Note: the PDK is modified. The flow below ran on ASAP7 with modified .lib files, in which the cells' delays, pin capacitances and power were randomly rescaled. The results are therefore not those of the original ASAP7. The other PDK files (.lef, .gds, wire RC) are unchanged.

File: src/rtl/covox_pkg.sv
// rtl/covox_pkg.sv - shared widths, depths and default tuning constants for the covox sigma-delta DAC
package covox_pkg;

  localparam int DATA_W           = 8;
  localparam int MIX_W            = 9;
  localparam int FIFO_DEPTH       = 4;
  localparam int FIFO_AW          = 2;
  localparam int TIMER_W          = 12;

  localparam int DIV_DEFAULT      = 80;
  localparam int BEEP_LVL_DEFAULT = 64;
  localparam int TAPE_LVL_DEFAULT = 16;

  typedef logic [DATA_W-1:0] sample_t;
  typedef logic [MIX_W-1:0]  mix_t;

  // Mid-scale sample so the output idles at half density after reset.
  localparam sample_t SAMPLE_IDLE = 8'h80;

  // Unsigned mix of the DAC sample with the beeper and tape-out levels.
  // The level parameters are constrained so the sum always fits in MIX_W.
  function automatic mix_t mix_sum(input sample_t s, input logic b, input logic t,
                                   input mix_t b_lvl, input mix_t t_lvl);
    mix_sum = {1'b0, s} + (b ? b_lvl : '0) + (t ? t_lvl : '0);
  endfunction

endpackage

File: src/rtl/covox_fifo.sv
// rtl/covox_fifo.sv - 4-entry sample FIFO; pop on empty is ignored, push on full only lands if a pop frees a slot
module covox_fifo
  import covox_pkg::*;
(
  input  logic         cpu_clock,
  input  logic         reset,
  input  logic         push,
  input  logic         pop,
  input  sample_t      din,
  output sample_t      dout,
  output logic [2:0]   level,
  output logic         full,
  output logic         empty
);

  sample_t            mem [FIFO_DEPTH];
  logic [FIFO_AW:0]   wptr;
  logic [FIFO_AW:0]   rptr;
  logic               do_push;
  logic               do_pop;

  // Pointers carry one extra wrap bit so full and empty are distinguishable.
  assign level   = wptr - rptr;
  assign full    = (level == 3'(FIFO_DEPTH));
  assign empty   = (level == 3'd0);
  assign do_pop  = pop & ~empty;
  assign do_push = push & (~full | do_pop);
  assign dout    = mem[rptr[FIFO_AW-1:0]];

  // Pointer update; reset discards any queued samples.
  always_ff @(posedge cpu_clock or negedge reset) begin
    if (!reset) begin
      wptr <= '0;
      rptr <= '0;
    end else begin
      if (do_push) wptr <= wptr + 1'b1;
      if (do_pop)  rptr <= rptr + 1'b1;
    end
  end

  // Storage needs no reset: entries are only visible between push and pop.
  always_ff @(posedge cpu_clock) begin
    if (do_push) mem[wptr[FIFO_AW-1:0]] <= din;
  end

endmodule

File: src/rtl/covox_sd_dac.sv
// rtl/covox_sd_dac.sv - covox port capture, optional paced FIFO playback (COVOX_FIFO_EN), mixer and 1-bit sigma-delta modulator
module covox_sd_dac
  import covox_pkg::*;
#(
  parameter int DIV      = DIV_DEFAULT,
  parameter int BEEP_LVL = BEEP_LVL_DEFAULT,
  parameter int TAPE_LVL = TAPE_LVL_DEFAULT
)(
  input  logic         cpu_clock,
  input  logic         reset,
  input  logic         covox,
  input  logic [7:0]   d,
  input  logic         beeper,
  input  logic         tapeout,
  output logic         audio_pdm,
  output logic [7:0]   sample_q,
  output logic         overrun,
  output logic [2:0]   fifo_level
);

  localparam mix_t BEEP_MIX = MIX_W'(BEEP_LVL);
  localparam mix_t TAPE_MIX = MIX_W'(TAPE_LVL);

  logic     s1;
  logic     s2;
  sample_t  d1;
  sample_t  d2;
  sample_t  hold;
  sample_t  hold_d;
  logic     commit;
  mix_t     mix;
  logic [9:0] acc;
  logic [9:0] acc_sum;

  // Strobe and data share one two-stage synchroniser so they stay aligned.
  always_ff @(posedge cpu_clock or negedge reset) begin
    if (!reset) begin
      s1 <= 1'b0;
      s2 <= 1'b0;
      d1 <= '0;
      d2 <= '0;
    end else begin
      s1 <= covox;
      s2 <= s1;
      d1 <= d;
      d2 <= d1;
    end
  end

  // Hold tracks the bus while the synchronised strobe is high; the value
  // committed on the falling edge of the strobe is the hold input that cycle.
  assign hold_d = s2 ? d2 : hold;
  assign commit = s2 & ~s1;

  // Hold register: last bus value seen under the strobe.
  always_ff @(posedge cpu_clock or negedge reset) begin
    if (!reset) hold <= '0;
    else        hold <= hold_d;
  end

`ifdef COVOX_FIFO_EN

  logic [TIMER_W-1:0] timer;
  logic               tick;
  sample_t            fifo_dout;
  logic               fifo_full;
  logic               fifo_empty;

  assign tick = (timer == TIMER_W'(DIV - 1));

  // Free-running sample-rate timer, one tick every DIV cycles.
  always_ff @(posedge cpu_clock or negedge reset) begin
    if (!reset)    timer <= '0;
    else if (tick) timer <= '0;
    else           timer <= timer + 1'b1;
  end

  covox_fifo u_fifo (
    .cpu_clock (cpu_clock),
    .reset     (reset),
    .push      (commit),
    .pop       (tick),
    .din       (hold_d),
    .dout      (fifo_dout),
    .level     (fifo_level),
    .full      (fifo_full),
    .empty     (fifo_empty)
  );

  // Paced playback: a tick moves the FIFO head to the DAC, an empty FIFO keeps the last sample.
  always_ff @(posedge cpu_clock or negedge reset) begin
    if (!reset)                   sample_q <= SAMPLE_IDLE;
    else if (tick && !fifo_empty) sample_q <= fifo_dout;
  end

  // Sticky overflow: a write arrived with the FIFO full and no pop to make room.
  always_ff @(posedge cpu_clock or negedge reset) begin
    if (!reset)                             overrun <= 1'b0;
    else if (commit && fifo_full && !tick)  overrun <= 1'b1;
  end

`else

  // Direct mode: each committed write goes straight to the DAC.
  always_ff @(posedge cpu_clock or negedge reset) begin
    if (!reset)      sample_q <= SAMPLE_IDLE;
    else if (commit) sample_q <= hold_d;
  end

  assign overrun    = 1'b0;
  assign fifo_level = 3'd0;

`endif

  // First-order sigma-delta: the carry out of the 9-bit accumulator is the PDM bit,
  // kept in acc[9] so the output is registered without a separate flop.
  assign mix       = mix_sum(sample_q, beeper, tapeout, BEEP_MIX, TAPE_MIX);
  assign acc_sum   = {1'b0, acc[8:0]} + {1'b0, mix};
  assign audio_pdm = acc[9];

  // Modulator accumulator.
  always_ff @(posedge cpu_clock or negedge reset) begin
    if (!reset) acc <= '0;
    else        acc <= acc_sum;
  end

endmodule

File: config.mk
export PLATFORM = asap7
export DESIGN_NAME = covox_sd_dac
export DESIGN_NICKNAME = d
export VERILOG_FILES = /design/src/rtl/covox_pkg.sv /design/src/rtl/covox_fifo.sv /design/src/rtl/covox_sd_dac.sv
export SDC_FILE = /design/constraint.sdc
export NUM_CORES = 1
export LEC_CHECK = 0
export ABC_AREA = 1
export BC_NLDM_LIB_FILES = /design/modified/asap7sc7p5t_AO_RVT_FF_nldm_211120.lib /design/modified/asap7sc7p5t_INVBUF_RVT_FF_nldm_220122.lib /design/modified/asap7sc7p5t_OA_RVT_FF_nldm_211120.lib /design/modified/asap7sc7p5t_SIMPLE_RVT_FF_nldm_211120.lib /design/modified/asap7sc7p5t_SEQ_RVT_FF_nldm_220123.lib
export BUFFER_PORTS_ARGS = -buffer_cell BUFx4_ASAP7_75t_R
export CORE_MARGIN = 1
export CORE_UTILIZATION = 41
export CORNER = BC
export CTS_CLUSTER_DIAMETER = 50
export CTS_CLUSTER_SIZE = 12
export DETAILED_ROUTE_END_ITERATION = 6
export PLACE_DENSITY_LB_ADDON = 0.12
export SYNTH_ARGS = -nofsm -noshare
export SYNTH_HDL_FRONTEND = slang
export SYNTH_SLANG_ARGS = --single-unit
export TNS_END_PERCENT = 20
File: constraint.sdc
# times in ps, capacitances in fF
create_clock -name cpu_clock -period 320 [get_ports cpu_clock]
set_clock_uncertainty 20 [all_clocks]
set_input_delay 32 -clock cpu_clock [delete_from_list [all_inputs] [get_ports cpu_clock]]
set_output_delay 32 -clock cpu_clock [all_outputs]
set_load 2 [all_outputs]
File: asap7_excerpts/config.mk
# From asap7/config.mk (excerpt)
# The design's config.mk overrides what is set with ?=.
export DONT_USE_CELLS          = *x1p*_ASAP7* *xp*_ASAP7*
export DONT_USE_CELLS          += SDF* ICG*
export PLACE_DENSITY ?= 0.60
export MIN_ROUTING_LAYER       ?= M2
export MIN_CLK_ROUTING_LAYER   ?= M4
export MAX_ROUTING_LAYER       ?= M7
File: asap7_excerpts/tech.lef
# From asap7/lef/asap7_tech_1x_201209.lef (excerpt)
LAYER M2
  TYPE ROUTING ;
  DIRECTION HORIZONTAL ;
  WIDTH 0.018 ;
  PITCH 0.045 0.036 ;
END M2
LAYER M3
  TYPE ROUTING ;
  DIRECTION VERTICAL ;
  PITCH 0.036 ;
  WIDTH 0.018 ;
END M3
LAYER M4
  TYPE ROUTING ;
  DIRECTION HORIZONTAL ;
  PITCH 0.048 ;
  WIDTH 0.024 ;
END M4
LAYER M5
  TYPE ROUTING ;
  DIRECTION VERTICAL ;
  PITCH 0.048 ;
  WIDTH 0.024 ;
END M5
LAYER M6
  TYPE ROUTING ;
  DIRECTION HORIZONTAL ;
  PITCH 0.064 ;
  WIDTH 0.032 ;
END M6
LAYER M7
  TYPE ROUTING ;
  DIRECTION VERTICAL ;
  PITCH 0.064 ;
  WIDTH 0.032 ;
  TYPE ROUTING ;
  DIRECTION VERTICAL ;
END M7
# From asap7/lef/asap7sc7p5t_28_R_1x_220121a.lef (excerpt)
SITE asap7sc7p5t
  CLASS CORE ;
  SIZE 0.054 BY 0.270 ;
END asap7sc7p5t
File: asap7_excerpts/setRC.tcl
# From asap7/setRC.tcl (excerpt)
# kohm/um and fF/um, for estimates until the routed wires are extracted.
set_layer_rc -layer M2 -resistance 4.62311E-02 -capacitance 1.84542E-01
set_layer_rc -layer M3 -resistance 3.63251E-02 -capacitance 1.53955E-01
set_layer_rc -layer M4 -resistance 2.03083E-02 -capacitance 1.89434E-01
set_layer_rc -layer M5 -resistance 1.93005E-02 -capacitance 1.71593E-01
set_layer_rc -layer M6 -resistance 1.18619E-02 -capacitance 1.76146E-01
set_layer_rc -layer M7 -resistance 1.25311E-02 -capacitance 1.47030E-01
set_wire_rc -signal -resistance 3.23151E-02 -capacitance 1.73323E-01
set_wire_rc -clock -resistance 5.13971E-02 -capacitance 1.44549E-01
File: asap7_excerpts/modified/cells.lib
/* Modified .lib (not the original ASAP7 values) */
/* An excerpt, not the whole library; the values are the modified ones that the flow read. Cells:
   for some kinds of gate, the type with the most instances after synthesis (run 1). Some cells of
   the worst setup path after layout (run 1) are included. Delay tables are given for some arcs of
   that path, cut to the rows and columns near its slews and loads. Of an arc's conditions, only
   those that set its delay on the path are kept. The other tables are samples, cut to their first
   index points. All files have the units and conditions of the first. Other cells, attributes and
   tables are omitted. */
/* /design/modified/asap7sc7p5t_AO_RVT_FF_nldm_211120.lib (modified) */
library (asap7sc7p5t_AO_RVT_FF_nldm_211120) {
  delay_model : table_lookup;
  capacitive_load_unit (1,ff);
  leakage_power_unit : "1pW";
  time_unit : "1ps";
  voltage_unit : "1V";
  nom_voltage : 0.77;
  lu_table_template (delay_template_7x7_x1) {
    variable_1 : input_net_transition;
    variable_2 : total_output_net_capacitance;
  }
  cell (AOI21x1_ASAP7_75t_R) {
    area : 0.11664;
    leakage_power () {
      value : 33.9329;
    }
    pin (Y) {
      direction : output;
      function : "(!A1 * !B) + (!A2 * !B)";
      max_capacitance : 23.04;
      timing () {
        related_pin : "A1";
        timing_sense : negative_unate;
        timing_type : combinational;
        cell_rise (delay_template_7x7_x1) {
          index_1 ("5, 10");
          index_2 ("0.36, 0.72, 1.44");
          values ( \
            "5.49069, 6.44402, 8.26045", \
            "6.35568, 7.41549, 9.26339" \
          );
        }
      }
    }
    pin (A1) {
      direction : input;
      capacitance : 1.153;
      rise_capacitance : 1.13765;
      fall_capacitance : 1.153;
    }
    pin (A2) {
      direction : input;
      capacitance : 1.01349;
      rise_capacitance : 1.01262;
      fall_capacitance : 1.01349;
    }
    pin (B) {
      direction : input;
      capacitance : 1.15471;
      rise_capacitance : 1.15471;
      fall_capacitance : 1.15239;
    }
  }
}
/* /design/modified/asap7sc7p5t_INVBUF_RVT_FF_nldm_220122.lib (modified) */
library (asap7sc7p5t_INVBUF_RVT_FF_nldm_211120) {
  lu_table_template (delay_template_7x7_x1) {
    variable_1 : input_net_transition;
    variable_2 : total_output_net_capacitance;
  }
  power_lut_template (power_template_7x7_x1) {
    variable_1 : input_transition_time;
    variable_2 : total_output_net_capacitance;
  }
  cell (BUFx2_ASAP7_75t_R) {
    area : 0.0729;
    leakage_power () {
      value : 43.4893;
    }
    pin (Y) {
      direction : output;
      function : "A";
      max_capacitance : 92.16;
      timing () {
        related_pin : "A";
        timing_sense : positive_unate;
        timing_type : combinational;
        cell_rise (delay_template_7x7_x1) {
          index_1 ("5, 10, 20");
          index_2 ("1.44, 2.88, 5.76");
          values ( \
            "7.05815, 8.33019, 10.5858", \
            "7.90625, 9.17505, 11.432", \
            "9.40924, 10.6701, 12.9214" \
          );
        }
      }
    }
    pin (A) {
      direction : input;
      capacitance : 0.652057;
      rise_capacitance : 0.652057;
      fall_capacitance : 0.651678;
    }
  }
  cell (INVx1_ASAP7_75t_R) {
    area : 0.04374;
    leakage_power () {
      value : 21.8529;
    }
    pin (Y) {
      direction : output;
      function : "!A";
      max_capacitance : 46.08;
      timing () {
        related_pin : "A";
        timing_sense : negative_unate;
        timing_type : combinational;
        cell_rise (delay_template_7x7_x1) {
          index_1 ("5, 10");
          index_2 ("0.72, 1.44, 2.88");
          values ( \
            "3.75808, 5.18704, 7.98518", \
            "4.82754, 6.40386, 9.18939" \
          );
        }
      }
      internal_power () {
        related_pin : "A";
        rise_power (power_template_7x7_x1) {
          index_1 ("5, 10");
          index_2 ("0.72, 1.44, 2.88");
          values ( \
            "0.132697, 0.136666, 0.139922", \
            "0.127764, 0.130153, 0.13257" \
          );
        }
      }
    }
    pin (A) {
      direction : input;
      capacitance : 0.916179;
      rise_capacitance : 0.916129;
      fall_capacitance : 0.916179;
    }
  }
}
/* /design/modified/asap7sc7p5t_OA_RVT_FF_nldm_211120.lib (modified) */
library (asap7sc7p5t_OA_RVT_FF_nldm_211120) {
  lu_table_template (delay_template_7x7_x1) {
    variable_1 : input_net_transition;
    variable_2 : total_output_net_capacitance;
  }
  cell (OAI21x1_ASAP7_75t_R) {
    area : 0.11664;
    leakage_power () {
      value : 43.9558;
    }
    pin (Y) {
      direction : output;
      function : "(!A1 * !A2) + (!B)";
      max_capacitance : 46.08;
      timing () {
        related_pin : "A1";
        timing_sense : negative_unate;
        timing_type : combinational;
        cell_rise (delay_template_7x7_x1) {
          index_1 ("5, 10");
          index_2 ("0.72, 1.44, 2.88");
          values ( \
            "6.328, 7.91823, 10.995", \
            "7.5775, 9.14278, 12.229" \
          );
        }
      }
    }
    pin (A1) {
      direction : input;
      capacitance : 1.5614;
      rise_capacitance : 1.5614;
      fall_capacitance : 1.5434;
    }
    pin (A2) {
      direction : input;
      capacitance : 1.35944;
      rise_capacitance : 1.35779;
      fall_capacitance : 1.35944;
    }
    pin (B) {
      direction : input;
      capacitance : 1.7374;
      rise_capacitance : 1.73662;
      fall_capacitance : 1.7374;
    }
  }
}
/* /design/modified/asap7sc7p5t_SIMPLE_RVT_FF_nldm_211120.lib (modified) */
library (asap7sc7p5t_SIMPLE_RVT_FF_nldm_250407) {
  lu_table_template (delay_template_7x7) {
    variable_1 : input_net_transition;
    variable_2 : total_output_net_capacitance;
  }
  power_lut_template (power_template_7x7) {
    variable_1 : input_transition_time;
    variable_2 : total_output_net_capacitance;
  }
  cell (AND2x2_ASAP7_75t_R) {
    area : 0.08748;
    cell_leakage_power : 63.9726;
    leakage_power () {
      value : 63.9726;
    }
    pin (Y) {
      direction : output;
      function : "(A * B)";
      max_capacitance : 92.16;
      timing () {
        related_pin : "B";
        timing_sense : positive_unate;
        timing_type : combinational;
        cell_fall (delay_template_7x7) {
          index_1 ("40, 80");
          index_2 ("1.44, 2.88, 5.76");
          values ( \
            "17.2131, 18.9425, 21.817", \
            "22.1774, 24.041, 27.0653" \
          );
        }
      }
    }
    pin (A) {
      direction : input;
      capacitance : 0.684288;
      rise_capacitance : 0.684288;
      fall_capacitance : 0.670626;
    }
    pin (B) {
      direction : input;
      capacitance : 0.698183;
      rise_capacitance : 0.697128;
      fall_capacitance : 0.698183;
    }
  }
  cell (FAx1_ASAP7_75t_R) {
    area : 0.20412;
    cell_leakage_power : 88.7123;
    leakage_power () {
      value : 88.7123;
    }
    pin (CON) {
      direction : output;
      function : "(!A * !B) + (!A * !CI) + (!B * !CI)";
      max_capacitance : 46.08;
    }
    pin (SN) {
      direction : output;
      function : "(A * B * !CI) + (A * !B * CI) + (!A * B * CI) + (!A * !B * !CI)";
      max_capacitance : 46.08;
      timing () {
        related_pin : "B";
        timing_sense : positive_unate;
        timing_type : combinational;
        when : "(!A * CI)";
        cell_fall (delay_template_7x7) {
          index_1 ("10, 20");
          index_2 ("1.44, 2.88, 5.76");
          values ( \
            "34.3854, 51.2446, 84.3887", \
            "37.1545, 54.0633, 87.2594" \
          );
        }
      }
    }
    pin (A) {
      direction : input;
      capacitance : 2.18631;
      rise_capacitance : 2.18631;
      fall_capacitance : 2.1843;
    }
    pin (B) {
      direction : input;
      capacitance : 2.39892;
      rise_capacitance : 2.39542;
      fall_capacitance : 2.39892;
    }
    pin (CI) {
      direction : input;
      capacitance : 1.76688;
      rise_capacitance : 1.76447;
      fall_capacitance : 1.76688;
    }
  }
  cell (NAND2x1_ASAP7_75t_R) {
    area : 0.08748;
    cell_leakage_power : 40.8928;
    leakage_power () {
      value : 40.8928;
    }
    pin (Y) {
      direction : output;
      function : "(!A) + (!B)";
      max_capacitance : 46.08;
      timing () {
        related_pin : "A";
        timing_sense : negative_unate;
        timing_type : combinational;
        cell_fall (delay_template_7x7) {
          index_1 ("5, 10, 20");
          index_2 ("0.72, 1.44");
          values ( \
            "3.62833, 4.5883", \
            "4.1771, 5.24287", \
            "4.88406, 6.11343" \
          );
        }
      }
    }
    pin (A) {
      direction : input;
      capacitance : 1.42425;
      rise_capacitance : 1.42425;
      fall_capacitance : 1.37981;
    }
    pin (B) {
      direction : input;
      capacitance : 1.42633;
      rise_capacitance : 1.4242;
      fall_capacitance : 1.42633;
    }
  }
  cell (NOR2x1_ASAP7_75t_R) {
    area : 0.08748;
    cell_leakage_power : 19.2666;
    leakage_power () {
      value : 19.2666;
    }
    pin (Y) {
      direction : output;
      function : "(!A * !B)";
      max_capacitance : 46.08;
      timing () {
        related_pin : "B";
        timing_sense : negative_unate;
        timing_type : combinational;
        cell_fall (delay_template_7x7) {
          index_1 ("5, 10, 20");
          index_2 ("0.72, 1.44");
          values ( \
            "3.17052, 4.17339", \
            "3.90156, 4.98978", \
            "4.84566, 6.28458" \
          );
        }
      }
    }
    pin (A) {
      direction : input;
      capacitance : 1.02407;
      rise_capacitance : 0.989585;
      fall_capacitance : 1.02407;
    }
    pin (B) {
      direction : input;
      capacitance : 1.03794;
      rise_capacitance : 1.03794;
      fall_capacitance : 1.0361;
    }
  }
  cell (TIEHIx1_ASAP7_75t_R) {
    area : 0.04374;
    cell_leakage_power : 0.752416;
    leakage_power () {
      value : 0.752416;
    }
    pin (H) {
      direction : output;
      function : "1";
    }
  }
  cell (XNOR2x2_ASAP7_75t_R) {
    area : 0.16038;
    pin (Y) {
      direction : output;
      function : "(A * B) + (!A * !B)";
      max_capacitance : 92.16;
      timing () {
        related_pin : "B";
        timing_sense : non_unate;
        timing_type : combinational;
        cell_rise (delay_template_7x7) {
          index_1 ("5, 10, 20");
          index_2 ("1.44, 2.88, 5.76");
          values ( \
            "10.1402, 11.2767, 13.3078", \
            "10.874, 12.007, 14.0405", \
            "12.1912, 13.3235, 15.3585" \
          );
        }
      }
    }
    pin (A) {
      direction : input;
      capacitance : 1.14717;
      rise_capacitance : 1.14038;
      fall_capacitance : 1.14717;
    }
    pin (B) {
      direction : input;
      capacitance : 1.0752;
      rise_capacitance : 1.0752;
      fall_capacitance : 0.97331;
    }
  }
  cell (XOR2x2_ASAP7_75t_R) {
    area : 0.16038;
    cell_leakage_power : 78.86;
    leakage_power () {
      value : 78.86;
    }
    pin (Y) {
      direction : output;
      function : "(A * !B) + (!A * B)";
      max_capacitance : 92.16;
      internal_power () {
        related_pin : "B";
        rise_power (power_template_7x7) {
          index_1 ("5, 10");
          index_2 ("1.44, 2.88, 5.76");
          values ( \
            "1.18143, 1.19377, 1.21413", \
            "1.17024, 1.18508, 1.20118" \
          );
        }
      }
    }
    pin (A) {
      direction : input;
      capacitance : 1.05558;
      rise_capacitance : 0.973842;
      fall_capacitance : 1.05558;
    }
    pin (B) {
      direction : input;
      capacitance : 1.14664;
      rise_capacitance : 1.14664;
      fall_capacitance : 1.13971;
    }
  }
}
/* /design/modified/asap7sc7p5t_SEQ_RVT_FF_nldm_220123.lib (modified) */
library (asap7sc7p5t_SEQ_RVT_FF_nldm_220123) {
  lu_table_template (delay_template_7x7) {
    variable_1 : input_net_transition;
    variable_2 : total_output_net_capacitance;
  }
  power_lut_template (passive_power_template_7x1) {
    variable_1 : input_transition_time;
  }
  cell (DFFASRHQNx1_ASAP7_75t_R) {
    area : 0.37908;
    leakage_power () {
      value : 114.403;
    }
    pin (QN) {
      direction : output;
      function : "IQN";
      max_capacitance : 46.08;
      timing () {
        related_pin : "CLK";
        timing_sense : non_unate;
        timing_type : rising_edge;
        cell_fall (delay_template_7x7) {
          index_1 ("5, 10, 20");
          index_2 ("1.44, 2.88, 5.76");
          values ( \
            "22.6468, 26.1837, 31.5783", \
            "23.5076, 27.0449, 32.4379", \
            "25.0734, 28.6155, 34.0088" \
          );
        }
      }
    }
    pin (CLK) {
      direction : input;
      capacitance : 0.578625;
      rise_capacitance : 0.578625;
      fall_capacitance : 0.578402;
      internal_power () {
        when : "(!D * !RESETN * !SETN * !QN)";
        rise_power (passive_power_template_7x1) {
          index_1 ("5, 10");
          values ( \
            "0.2007, 0.197796" \
          );
        }
      }
    }
    pin (D) {
      direction : input;
      capacitance : 0.716943;
      rise_capacitance : 0.716943;
      fall_capacitance : 0.713588;
    }
    pin (RESETN) {
      direction : input;
      capacitance : 0.923345;
      rise_capacitance : 0.923345;
      fall_capacitance : 0.920348;
    }
    pin (SETN) {
      direction : input;
      capacitance : 1.33913;
      rise_capacitance : 1.33643;
      fall_capacitance : 1.33913;
    }
    ff (IQN,IQNN) {
      clear : "!SETN";
      clocked_on : "CLK";
      next_state : "!D";
      preset : "!RESETN";
    }
  }
}
(results with the modified .lib)
### Word level (Yosys, flattened, before mapping)

Cells that the tools add are included.

* register bits after elaboration: 44
* bits of input ports: 13
* output and inout bits: 13
* logic and storage cells: 15

* add/sub/neg operators: 3
* multiplexer cells: 3
* bitwise gates (word level): 2

Operator list (count)
* adder 9 x 9 -> 10 bit: 1
* adder 8 x 7 -> 9 bit: 1
* adder 9 x 5 -> 9 bit: 1
* two-way mux 8 bit: 1
* two-way mux 7 bit: 1
* two-way mux 5 bit: 1
* AND 1 bit: 1
* NOT 1 bit: 1

### Depth between registers and ports, before layout

Gate-level depths: netlist (run 1).

* depth after elaboration: 4
* depth in mapped cells: 11
* depth with buffers taken out: 11

### Least setup slack after synthesis (run 1)

No wires, ideal clock.

* kind: input to register
* start: in tapeout
* end: reg acc[7]
* setup time: 8.1 ps
* arrival time: 145.2 ps
* required time: 291.9 ps
* setup slack: 146.8 ps
* stages: 9
* buffers on the path: 0
* cells stage by stage: INVx1 > FAx1 > AND2x2 > INVx1 > NAND2x1 > NOR2x1 > NOR2x1 > NOR2x1 > XNOR2x2

* cells in the longest elaborated chain, start to end: 3

RTL lines
* from (decl): RTL line covox_sd_dac.sv:14 `input logic tapeout,`
* two-way mux 5 bit: RTL line covox_pkg.sv:24 `mix_sum = {1'b0, s} + (b ? b_lvl : '0) + (t ? t_lvl : '0);`
* adder 9 x 5 -> 9 bit: RTL line covox_pkg.sv:24
* adder 9 x 9 -> 10 bit: RTL line covox_sd_dac.sv:118 `assign acc_sum = {1'b0, acc[8:0]} + {1'b0, mix};`
* net acc_sum[7]: RTL line covox_sd_dac.sv:33 `logic [9:0] acc_sum;`
* to (signal assigned): RTL line covox_sd_dac.sv:124 `else acc <= acc_sum;`
* to (decl): RTL line covox_sd_dac.sv:32 `logic [9:0] acc;`

The timed path passes the listed nets, and every way through them passes these cells.
A chain may end at the register's enable or synchronous reset.

### Worst setup path in the final report (run 1)

* start: reg sample_q[4]
* end: reg acc[7]

* cells in the longest elaborated chain, start to end: 3

RTL lines
* from (decl): RTL line covox_sd_dac.sv:16 `output logic [7:0] sample_q,`
* from (signal assigned): RTL line covox_sd_dac.sv:107 `else if (commit) sample_q <= hold_d;`
* adder 8 x 7 -> 9 bit: RTL line covox_pkg.sv:24
* adder 9 x 5 -> 9 bit: RTL line covox_pkg.sv:24
* adder 9 x 9 -> 10 bit: RTL line covox_sd_dac.sv:118
* net acc_sum[7]: RTL line covox_sd_dac.sv:33

The timed path passes the listed nets, and every way through them passes these cells.

### Use of the excerpt's cells after synthesis (run 1)

Instances and area
* DFFASRHQNx1: count 44, total area 16.680 um^2
* INVx1: count 29, total area 1.268 um^2
* NOR2x1: count 13, total area 1.137 um^2
* XOR2x2: count 12, total area 1.925 um^2
* AND2x2: count 11, total area 0.962 um^2
* AOI21x1: count 8, total area 0.933 um^2
* NAND2x1: count 7, total area 0.612 um^2
* XNOR2x2: count 6, total area 0.962 um^2
* BUFx2: count 5, total area 0.364 um^2
* FAx1: count 4, total area 0.816 um^2
* OAI21x1: count 3, total area 0.350 um^2
* TIEHIx1: count 1, total area 0.044 um^2
* types not in the excerpt (6): count 25, total area 3.003 um^2
* total: count 168, total area 29.058 um^2

### Worst setup path after layout (run 1), arc by arc

Loads are pin plus wire capacitance. Wire resistance can move a delay away from a plain table lookup.

* kind: register to register
* clock arrival at the launching flip-flop: 22.7 ps

Arc by arc
* DFFASRHQNx1: timing arc CLK -> QN, transitions rise -> fall, input wire delay 0.0 ps, slew at the input 18.9 ps, output load 3.51 fF, arc delay 29.5 ps, output arrival 52.2 ps
* FAx1: timing arc B -> SN, transitions fall -> fall, input wire delay 0.4 ps, slew at the input 17.4 ps, output load 3.21 fF, arc delay 56.8 ps, output arrival 109.3 ps
* AND2x2: timing arc B -> Y, transitions fall -> fall, input wire delay 0.2 ps, slew at the input 62.6 ps, output load 2.28 fF, arc delay 21.0 ps, output arrival 130.5 ps
* INVx1: timing arc A -> Y, transitions fall -> rise, input wire delay 0.1 ps, slew at the input 8.1 ps, output load 1.44 fF, arc delay 5.9 ps, output arrival 136.5 ps
* NAND2x1: timing arc A -> Y, transitions rise -> fall, input wire delay 0.1 ps, slew at the input 8.0 ps, output load 1.10 fF, arc delay 4.5 ps, output arrival 141.0 ps
* NOR2x1: timing arc B -> Y, transitions fall -> rise, input wire delay 0.1 ps, slew at the input 5.5 ps, output load 2.22 fF, arc delay 5.5 ps, output arrival 146.6 ps
* NOR2x1: timing arc B -> Y, transitions rise -> fall, input wire delay 0.1 ps, slew at the input 9.1 ps, output load 1.07 fF, arc delay 4.3 ps, output arrival 151.0 ps
* NOR2x1: timing arc B -> Y, transitions fall -> rise, input wire delay 0.1 ps, slew at the input 5.4 ps, output load 2.60 fF, arc delay 6.0 ps, output arrival 157.1 ps
* XNOR2x2: timing arc B -> Y, transitions rise -> rise, input wire delay 0.3 ps, slew at the input 10.4 ps, output load 0.76 fF, arc delay 10.4 ps, output arrival 167.7 ps

* arrival time: 167.8 ps
* required time: 317.0 ps
* setup slack: 149.2 ps

(results with the modified .lib)
==> results.md, run 1 <==
Place:
- The post-placement cell area is 34.1 um2.
- The HPWL after detailed placement is 271 um.
- The routability-driven placement congestion ratio is 0.500.
- The number of placed instances with taps included is between 200 and 300.
- The quantity of I/O buffers inserted on ports is 21.

Die:
- The die is 10.4 um tall.
- The floorplan step defined a die boundary enclosing ~110 um2.
- The initial utilization of the core area, before any placement, comes to 42.9%.
- The number of rows in the core area is 30.
- The floorplan core area is just under 70 um2.
- The I/O pin count is 26.
- The floorplan die width is about 10 um.

Route:
- The count of unresolved DRC violations after routing is 0.
- The detailed-routed wire length on M4 is between 20 and 25 um.
- The number of search-and-repair iterations in the first detailed-routing pass is 3.
- The number of routed nets with antenna violations is 0.
- Wires add up to roughly 370 um.
- In the detailed route, the total length drawn on M3 is 193 um.
- The vias per cell is 4.87.
- For this block, wires on M2 add up to 139 um.
- The detailed router finished its first iteration with 17 violations.
- Dividing the detail-routed wire length by the instance count gives 1.14 um.
- The via count is 1574.

Clocking:
- The number of clock sinks is 44.
- Once the clock tree was built, the resizer swapped 0 gates to a different size.
- The clock tree root driver cell is BUFx2_ASAP7_75t_R.
- The maximum count of clock buffers along a single path is 2.
- The clock network latency to the later pin of the worst-skew pair is ~23 ps.
- The total clock buffers created by CTS is 5.
- The H-tree depth reported by CTS is 2.
- The clock input transition at the sequential cells of the worst setup and hold paths is approximately 19 ps.
- The clock tree from TritonCTS is done.

Power:
- Per report_power, the combinational group accounts for 55.4% of the total.
- The fraction of power spent switching nets is roughly 46%.
- The portion of total power attributed to the clock network is 17.5%.
- In this run the static leakage power is 9.36 nW.
- The reported net switching power is ~0.29 mW.
- IR analysis of the VDD net gives a maximum drop of 3.24 mV.
- Overall power consumption after layout is estimated at between 0.6 and 0.7 mW.
- Cell internal power was estimated by the tool at 0.344 mW.
- The cell area power density is 17300 mW/mm2.
- The proportion of power drawn by flip-flops and latches is 27.1%.

STA:
- The number of slew-limit violations in the final report is 0.
- The timing-limited maximum frequency is 5850 MHz.
- The slew at the pin with the worst max-slew slack is 76.4 ps.
- The post-route clock period utilization is between 50% and 60%.
- The sum of negative setup slack is 0 ps.
- The number of failing hold endpoints at the final stage is 1.
- Setup repair after global routing left no endpoint under its margin.
- The worst relative slew slack is 76.1%.
- The tightest hold path in the finished design has a slack of -0.221 ps.
- Setup violations remaining at the end of the flow were counted as 0.
- After layout, the minimum clock period comes to 171 ps.

Critical path:
- STA classifies the critical path startpoint as a register.
- STA classifies the critical path endpoint as a register.
- The critical path in this run is classified as register to register.
- STA puts the critical path data required time at 317 ps.
- The library cell contributing the largest single delay on the critical path is FAx1_ASAP7_75t_R.
- The cell that appears most often on the critical path is NOR2x1_ASAP7_75t_R.
- Data on the critical path arrives at its endpoint at 168 ps.
- Walking the worst path, the cells encountered are FAx1 -> AND2x2 -> INVx1 -> NAND2x1 -> NOR2x1 -> NOR2x1 -> NOR2x1 -> XNOR2x2.
- The longest individual stage delay on the worst path is about 57 ps.
- The biggest fanout along the worst timing path is 3.

Global routing:
- For this run, the total global-route usage over all layers was measured as 4.60%.
- The first global-routing pass estimated about 650 um of wire.
- The global routing M3 resource utilization is 9.46%.
- The global-route layer with the greatest usage is M3.
- Global routing used 2.00% of the available M4 tracks.
- The M2 capacity usage during global routing is 9.23%.
- For this run the aggregate overflow at the end of global routing stands at 0.
- The number of global-route vias before repair was 1543.
- Entering global routing, the biggest net connects 45 pins.

Run status:
- The final reports fail on negative hold slack.
- The run finished, with violations left.

Yosys:
- The area of the mapped netlist is 29.1 um2.
- The number of warning messages in the yosys log is 1.
- After synthesis the netlist holds a flip-flop and latch count of 44.
- The portion of the post-synthesis area used by sequential elements is 57.4%.
- The gate count after technology mapping is 168.
- Dividing the synthesized area by the synthesized cell count gives 0.173 um2.
- After synthesis, the netlist uses 18 different library cells.

Flow run:
- The tool flagged a number of max-cap violations equal to 0.

Layout:
- The finished layout holds 323 standard cells, fillers aside.
- The post-route core utilization is between 50 and 60%.
- At the end of the flow, the number of nets in the layout was 279.
- Relative to the synthesized area, the layout overhead comes to 26.8%.
- The top cell types in the final layout, fill and taps aside, are DFFASRHQNx1_ASAP7_75t_R (44), TIEHIx1_ASAP7_75t_R (44), BUFx2_ASAP7_75t_R (32).
- Summing all non-filler instances in the final layout gives an area of approximately 37 um2.
- Of the cells placed in the final design, the portion with a size suffix greater than 1 is 35.7%.
- The count of inserted antenna diode cells is 0.

Min path:
- In this run the worst hold path is classified as input port to async pin.
-- synth_stat cells --
library cell	n	area [um2]
AND2x2_ASAP7_75t_R	11	0.962
AND3x1_ASAP7_75t_R	9	0.787
AO21x2_ASAP7_75t_R	8	0.816
AOI21x1_ASAP7_75t_R	8	0.933
BUFx12f_ASAP7_75t_R	2	0.525
BUFx2_ASAP7_75t_R	5	0.365
DFFASRHQNx1_ASAP7_75t_R	44	16.7
FAx1_ASAP7_75t_R	4	0.816
INVx1_ASAP7_75t_R	29	1.27
INVx11_ASAP7_75t_R	1	0.190
NAND2x1_ASAP7_75t_R	7	0.612
NOR2x1_ASAP7_75t_R	13	1.14
NOR3x1_ASAP7_75t_R	4	0.642
OAI21x1_ASAP7_75t_R	3	0.350
TIEHIx1_ASAP7_75t_R	1	0.0437
TIELOx1_ASAP7_75t_R	1	0.0437
XNOR2x2_ASAP7_75t_R	6	0.962
XOR2x2_ASAP7_75t_R	12	1.92
-- repair_timing --
item / 4_1_cts / 5_1_grt
setup buffers: 0 / 0
hold endpoints to repair: 22 / 0
hold buffers: 27 / 0
-- path summary, 6_finish.rpt --
path                              from     endpoint  slack [ps]  cells after the start
min in group cpu_clock           d2[2]      hold[2]           1                      1
hold / removal                   reset        d1[7]        -0.2                      2
max in group asynchronous        reset  sample_q[7]         247                      2
setup reg to reg           sample_q[4]       acc[7]         149                      8
setup / recovery           sample_q[4]       acc[7]         149                      8
hold reg to reg                  d2[2]      hold[2]           1                      1
-- kinds of logic (layout without fill, tap and decap cells) --
logic type      count (synthesis)  count (layout)  synth area share [%]
compound gates                 19              19                  7.23
xor+xnor                       18              18                  9.93
fa+ha+maj                       4               4                  2.81
buf+inv                        37              86                  8.08
flops                          44              44                  57.4
other cells                     2              48                 0.301
simple gates                   44              44                  14.2
-- power groups by stage --
stage / clock network, mW / registers [mW] / logic [mW]
floorplan: 0 / 0.171 / 0.321
global placement: 0 / 0.176 / 0.349
detailed placement: 0 / 0.177 / 0.350
CTS: 0.114 / 0.173 / 0.356
global route: 0.119 / 0.176 / 0.369
finish: 0.112 / 0.173 / 0.353
-- area by class of cell --
class                      count  area, um2
clock buffer                   6      0.685
clock inverter                 2      0.131
fill                         383       30.9
inverter                      30       1.46
multi-input combinational     85       9.94
sequential                    44       16.7
tap                           60       1.75
tie                           48       2.10
timing repair buffer          48       4.11
-- critical path: cells and delay by family, from the launching register on --
family | cells | cell delay (ps)
fa+ha+maj | 1 | 57
simple gates | 5 | 41
flops | 1 | 29
xor+xnor | 1 | 10
buf+inv | 1 | 6
-- layer usage --
| metal | part of all wire (%) | vias to the layer above |
|---|---|---|
| M1 | - | 628 |
| M6 | 0 | 0 |
| M3 | 52 | 48 |
| M4 | 5.7 | 20 |
| M5 | 3.8 | 0 |
| M7 | 0 | - |
| M2 | 38 | 878 |
-- flip-flops by register name (all words and copies together) (netlist names) --
| signal | flops |
|---|---|
| d2 | 8 |
| sample_q | 8 |
| acc | 10 |
| d1 | 8 |
| hold | 8 |
| s1 | 1 |
| s2 | 1 |
-- per-stage QoR --
stage | setup WS, ps | hold WS (ps)
3_3_place_gp | 131 | -1.85
6_report | 149 | -0.221
2_1_floorplan | 147 | -2.44
4_1_cts | 149 | 1.11
5_1_grt | 142 | 0.432
3_5_place_dp | 130 | -1.75
No activity file was read; power rests on OpenSTA's default activity.
==> run 2: changes to the inputs <==
==> constraint.sdc (replaced) <==
# times in ps, capacitances in fF
create_clock -name cpu_clock -period 160 [get_ports cpu_clock]
set_clock_uncertainty 20 [all_clocks]
set_input_delay 16 -clock cpu_clock [delete_from_list [all_inputs] [get_ports cpu_clock]]
set_output_delay 16 -clock cpu_clock [all_outputs]
set_load 2 [all_outputs]
(results with the modified .lib)
==> run 2 against run 1 <==
  * The flow now finishes without violations
  * Via count grew 7.7%
  * Final cell count increased by 11%
  * Global-route usage rose by 0.75 points
  * Die area is the same
  * First-iteration DRC count decreased by 59%
  * Worst setup slack got worse by 150 ps
  * Clock power grew 75%
  * Hold slack improved by 0.75 ps
  * Flip-flop and latch count is the same
  * Sequential power up 98%
  * Non-clock buffer count grew 36
  * Critical path type unchanged
  * Largest power group unchanged
  * Highest routed layer unchanged
==> results.md, run 2 (same netlist as run 1, synthesis figures left out) <==
Layout:
- The area overhead of the layout relative to synthesis was 35.8% (was 26.8%).
- Commonest non-fill, non-tap cells in the layout: BUFx2_ASAP7_75t_R (60), DFFASRHQNx1_ASAP7_75t_R (44), TIEHIx1_ASAP7_75t_R (44) (was DFFASRHQNx1_ASAP7_75t_R (44), TIEHIx1_ASAP7_75t_R (44), BUFx2_ASAP7_75t_R (32)).
- The library cell used most frequently in the layout, excluding fill and tap cells, is BUFx2_ASAP7_75t_R.
- The proportion of layout cells with a drive suffix above 1 is 43.5% (was 35.7%).
- The number of nets in the layout is 315 (was 279).
- The non-filler instance count after layout is 359 (was 323).
- The count of inserted antenna diode cells is 0 (unchanged).
- The largest register by flop count was acc (unchanged).
- The flip-flop count of the largest register after layout is 10 (unchanged).
- The post-route core utilization is 58.2% (was 54.4%).

STA:
- The slew at the pin with the worst max-slew slack is 94.2 ps (was 76.4 ps).
- Setup repair after global routing missed its margin: yes (was no).
- The final hold slack is 0.526 ps (was -0.221 ps).
- The number of failing hold endpoints at the final stage is 0 (was 1).
- The worst relative slew slack is 70.6% (was 76.1%).
- The timing-limited maximum frequency is 6250 MHz (was 5850 MHz).
- The sum of negative setup slack is 0 ps (unchanged).
- The total of endpoints with negative setup slack in the final report is 0 (unchanged).
- The post-route clock period utilization is 100% (was 53.4%).
- The shortest period the worst path allows came to 160 ps (was 171 ps).
- The number of slew-limit violations in the final report is 0 (unchanged).

Global routing:
- The first-pass GRT wire length is 747 um (was 646 um).
- The number of global-route vias before repair was 1761 (was 1543).
- The aggregate global routing overflow is 0 (unchanged).
- The total track usage is 5.36% (was 4.60%).
- The maximum number of pins on one net before global-route repair is 45 (unchanged).

Die:
- The number of rows in the core area is 30 (unchanged).
- The floorplan core area was 67.8 um2 (unchanged).
- The floorplan die width is 10.4 um (unchanged).
- The vertical extent of the die is 10.4 um (unchanged).
- The I/O pin count is 26 (unchanged).
- The area of the die is 109 um2 (unchanged).
- The starting utilization of the core area was 42.9% (unchanged).

Critical path:
- Sequence of cells on the critical path: NOR2x1 -> FAx1 -> INVx1 -> NAND2x1 -> INVx1 -> FAx1 -> NOR2x1 -> NOR3x1 -> NOR3x1 -> NOR3x1 -> XNOR2x2 (was FAx1 -> AND2x2 -> INVx1 -> NAND2x1 -> NOR2x1 -> NOR2x1 -> NOR2x1 -> XNOR2x2).
- The data arrival time of the critical path came to 155 ps (was 168 ps).
- The type of element capturing the critical path is a register (unchanged).
- The longest individual stage delay on the worst path came to 26 ps (was 57 ps).
- The library cell contributing the largest single delay on the critical path was DFFASRHQNx1_ASAP7_75t_R (was FAx1_ASAP7_75t_R).
- The startpoint class of the critical path is a register (unchanged).
- The cell with the most instances on the worst path is NOR3x1_ASAP7_75t_R (was NOR2x1_ASAP7_75t_R).
- The required time at the endpoint of the critical path is 155 ps (was 317 ps).
- The kind of cell adding the most delay to the critical path is simple AND/OR/NAND/NOR gates (was adder cells).
- The worst path buffer plus inverter count came to 2 (was 1).
- The critical path start-end classification is register to register (unchanged).
- The biggest fanout along the worst timing path came to 2 (was 3).

Run status:
- Outcome: finished clean (was finished with violations).

Place:
- The quantity of I/O buffers inserted on ports was 21 (unchanged).
- The routability-driven placement congestion ratio was 0.508 (was 0.500).
- The half-perimeter wire length after placement was 277 um (was 271 um).
- The number of placed instances with taps included is 293 (was 288).

Clocking:
- The total clock buffers created by CTS is 5 (unchanged).
- The number of clock sinks was 44 (unchanged).
- The clock tree from TritonCTS is done (unchanged).
- The number of gates given a new drive strength after cts is 0 (unchanged).
- The maximum count of clock buffers along a single path is 2 (unchanged).
- The clock network latency to the later pin of the worst-skew pair is 23 ps (about the same).
- The clock input transition at the sequential cells of the worst setup and hold paths was 19 ps (about the same).
- The H-tree depth reported by CTS came to 2 (unchanged).
- The clock tree root driver cell is BUFx2_ASAP7_75t_R (unchanged).

Power:
- The cell area power density is 32800 mW/mm2 (was 17300 mW/mm2).
- The leakage power total is 10.2 nW (was 9.36 nW).
- The total power was 1.30 mW (was 0.638 mW).
- The maximum vdd drop is 6.67 mV (was 3.24 mV).

Flow run:
- The count of max-cap constraint violations is 0 (unchanged).

Route:
- The vias per cell is 4.72 (was 4.87).
- The number of routed nets with antenna violations is 0 (unchanged).
- The number of DRC markers after the initial detailed-route iteration was 7 (was 17).
- The number of search-and-repair iterations in the first detailed-routing pass came to 3 (unchanged).
- The via count is 1695 (was 1574).
- The count of unresolved DRC violations after routing is 0 (unchanged).
- The wire length per cell after detailed routing is 1.18 um (was 1.14 um).
- The total length of routed wires is 424 um (was 368 um).

Min path:
- The type of the worst min-delay path is register to register (was input port to async pin).
run 2: layout make-up:
| class | count | area (um2) |
|---|---|---|
| Sequential cell | 44 | 16.7 |
| Clock buffer | 7 | 0.598 |
| Timing Repair Buffer | 84 | 6.85 |
| Tie cell | 48 | 2.10 |
| Inverter | 30 | 1.46 |
| Tap cell | 60 | 1.75 |
| Multi-Input combinational cell | 85 | 9.94 |
| Fill cell | 372 | 28.3 |
| Clock inverter | 1 | 0.0729 |
run 2: worst paths after layout:
| check | startpoint | end | slack (ps) | cells past startpoint |
|---|---|---|---|---|
| min in group asynchronous | reset | d1[0] | 2 | 3 |
| worst min register to register | d2[4] | hold[4] | 0.5 | 1 |
| worst max-delay path | sample_q[0] | acc[8] | 0.07 | 11 |
| worst min-delay path | d2[4] | hold[4] | 0.5 | 1 |
| max in group asynchronous | reset | sample_q[7] | 82 | 3 |
| worst max register to register | sample_q[0] | acc[8] | 0.07 | 11 |
run 2: worst reg2reg max path, stage by stage, from the launching register on:
cell	delay, ps
DFFASRHQNx1_ASAP7_75t_R	26
NOR2x1_ASAP7_75t_R	7
FAx1_ASAP7_75t_R	16
INVx1_ASAP7_75t_R	11
NAND2x1_ASAP7_75t_R	8
INVx1_ASAP7_75t_R	7
FAx1_ASAP7_75t_R	20
NOR2x1_ASAP7_75t_R	8
NOR3x1_ASAP7_75t_R	7
NOR3x1_ASAP7_75t_R	6
NOR3x1_ASAP7_75t_R	5
XNOR2x2_ASAP7_75t_R	10
run 2: layer usage:
layer | up-vias | wire (um) | GRT usage, %
M1 | 700 | - | -
M2 | 921 | 151 | 10.1
M3 | 53 | 232 | 11.9
M4 | 21 | 27 | 2.18
M5 | 0 | 14 | 1.77
M6 | 0 | 0 | 0
M7 | - | 0 | 0
run 2: through the flow:
stage / instance area [um2] / worst slack [ps]
detailed placement: 34.5 / -13.8
floorplan: 31.1 / -2.87
global route: 39.5 / -6.96
finish: 39.5 / 0.0656
CTS: 39.3 / -2.32
global placement: 34.5 / -12.4
run 2: power breakdown:
group	switching [mW]	leakage, nW	internal [mW]	total, mW
clock	0.148	0.228	0.0480	0.196
combinational	0.387	6.82	0.370	0.757
sequential	0.0591	3.14	0.282	0.342
total	0.594	10.2	0.701	1.30
run 2: what timing repair did:
| action | 4_1_cts | 5_1_grt |
|---|---|---|
| setup endpoints to repair | 4 | 2 |
| endpoints found under the hold margin | 61 | 0 |
| setup buffers | 1 | 2 |
| hold buffers | 55 | 0 |
| pin swaps | 1 | 5 |
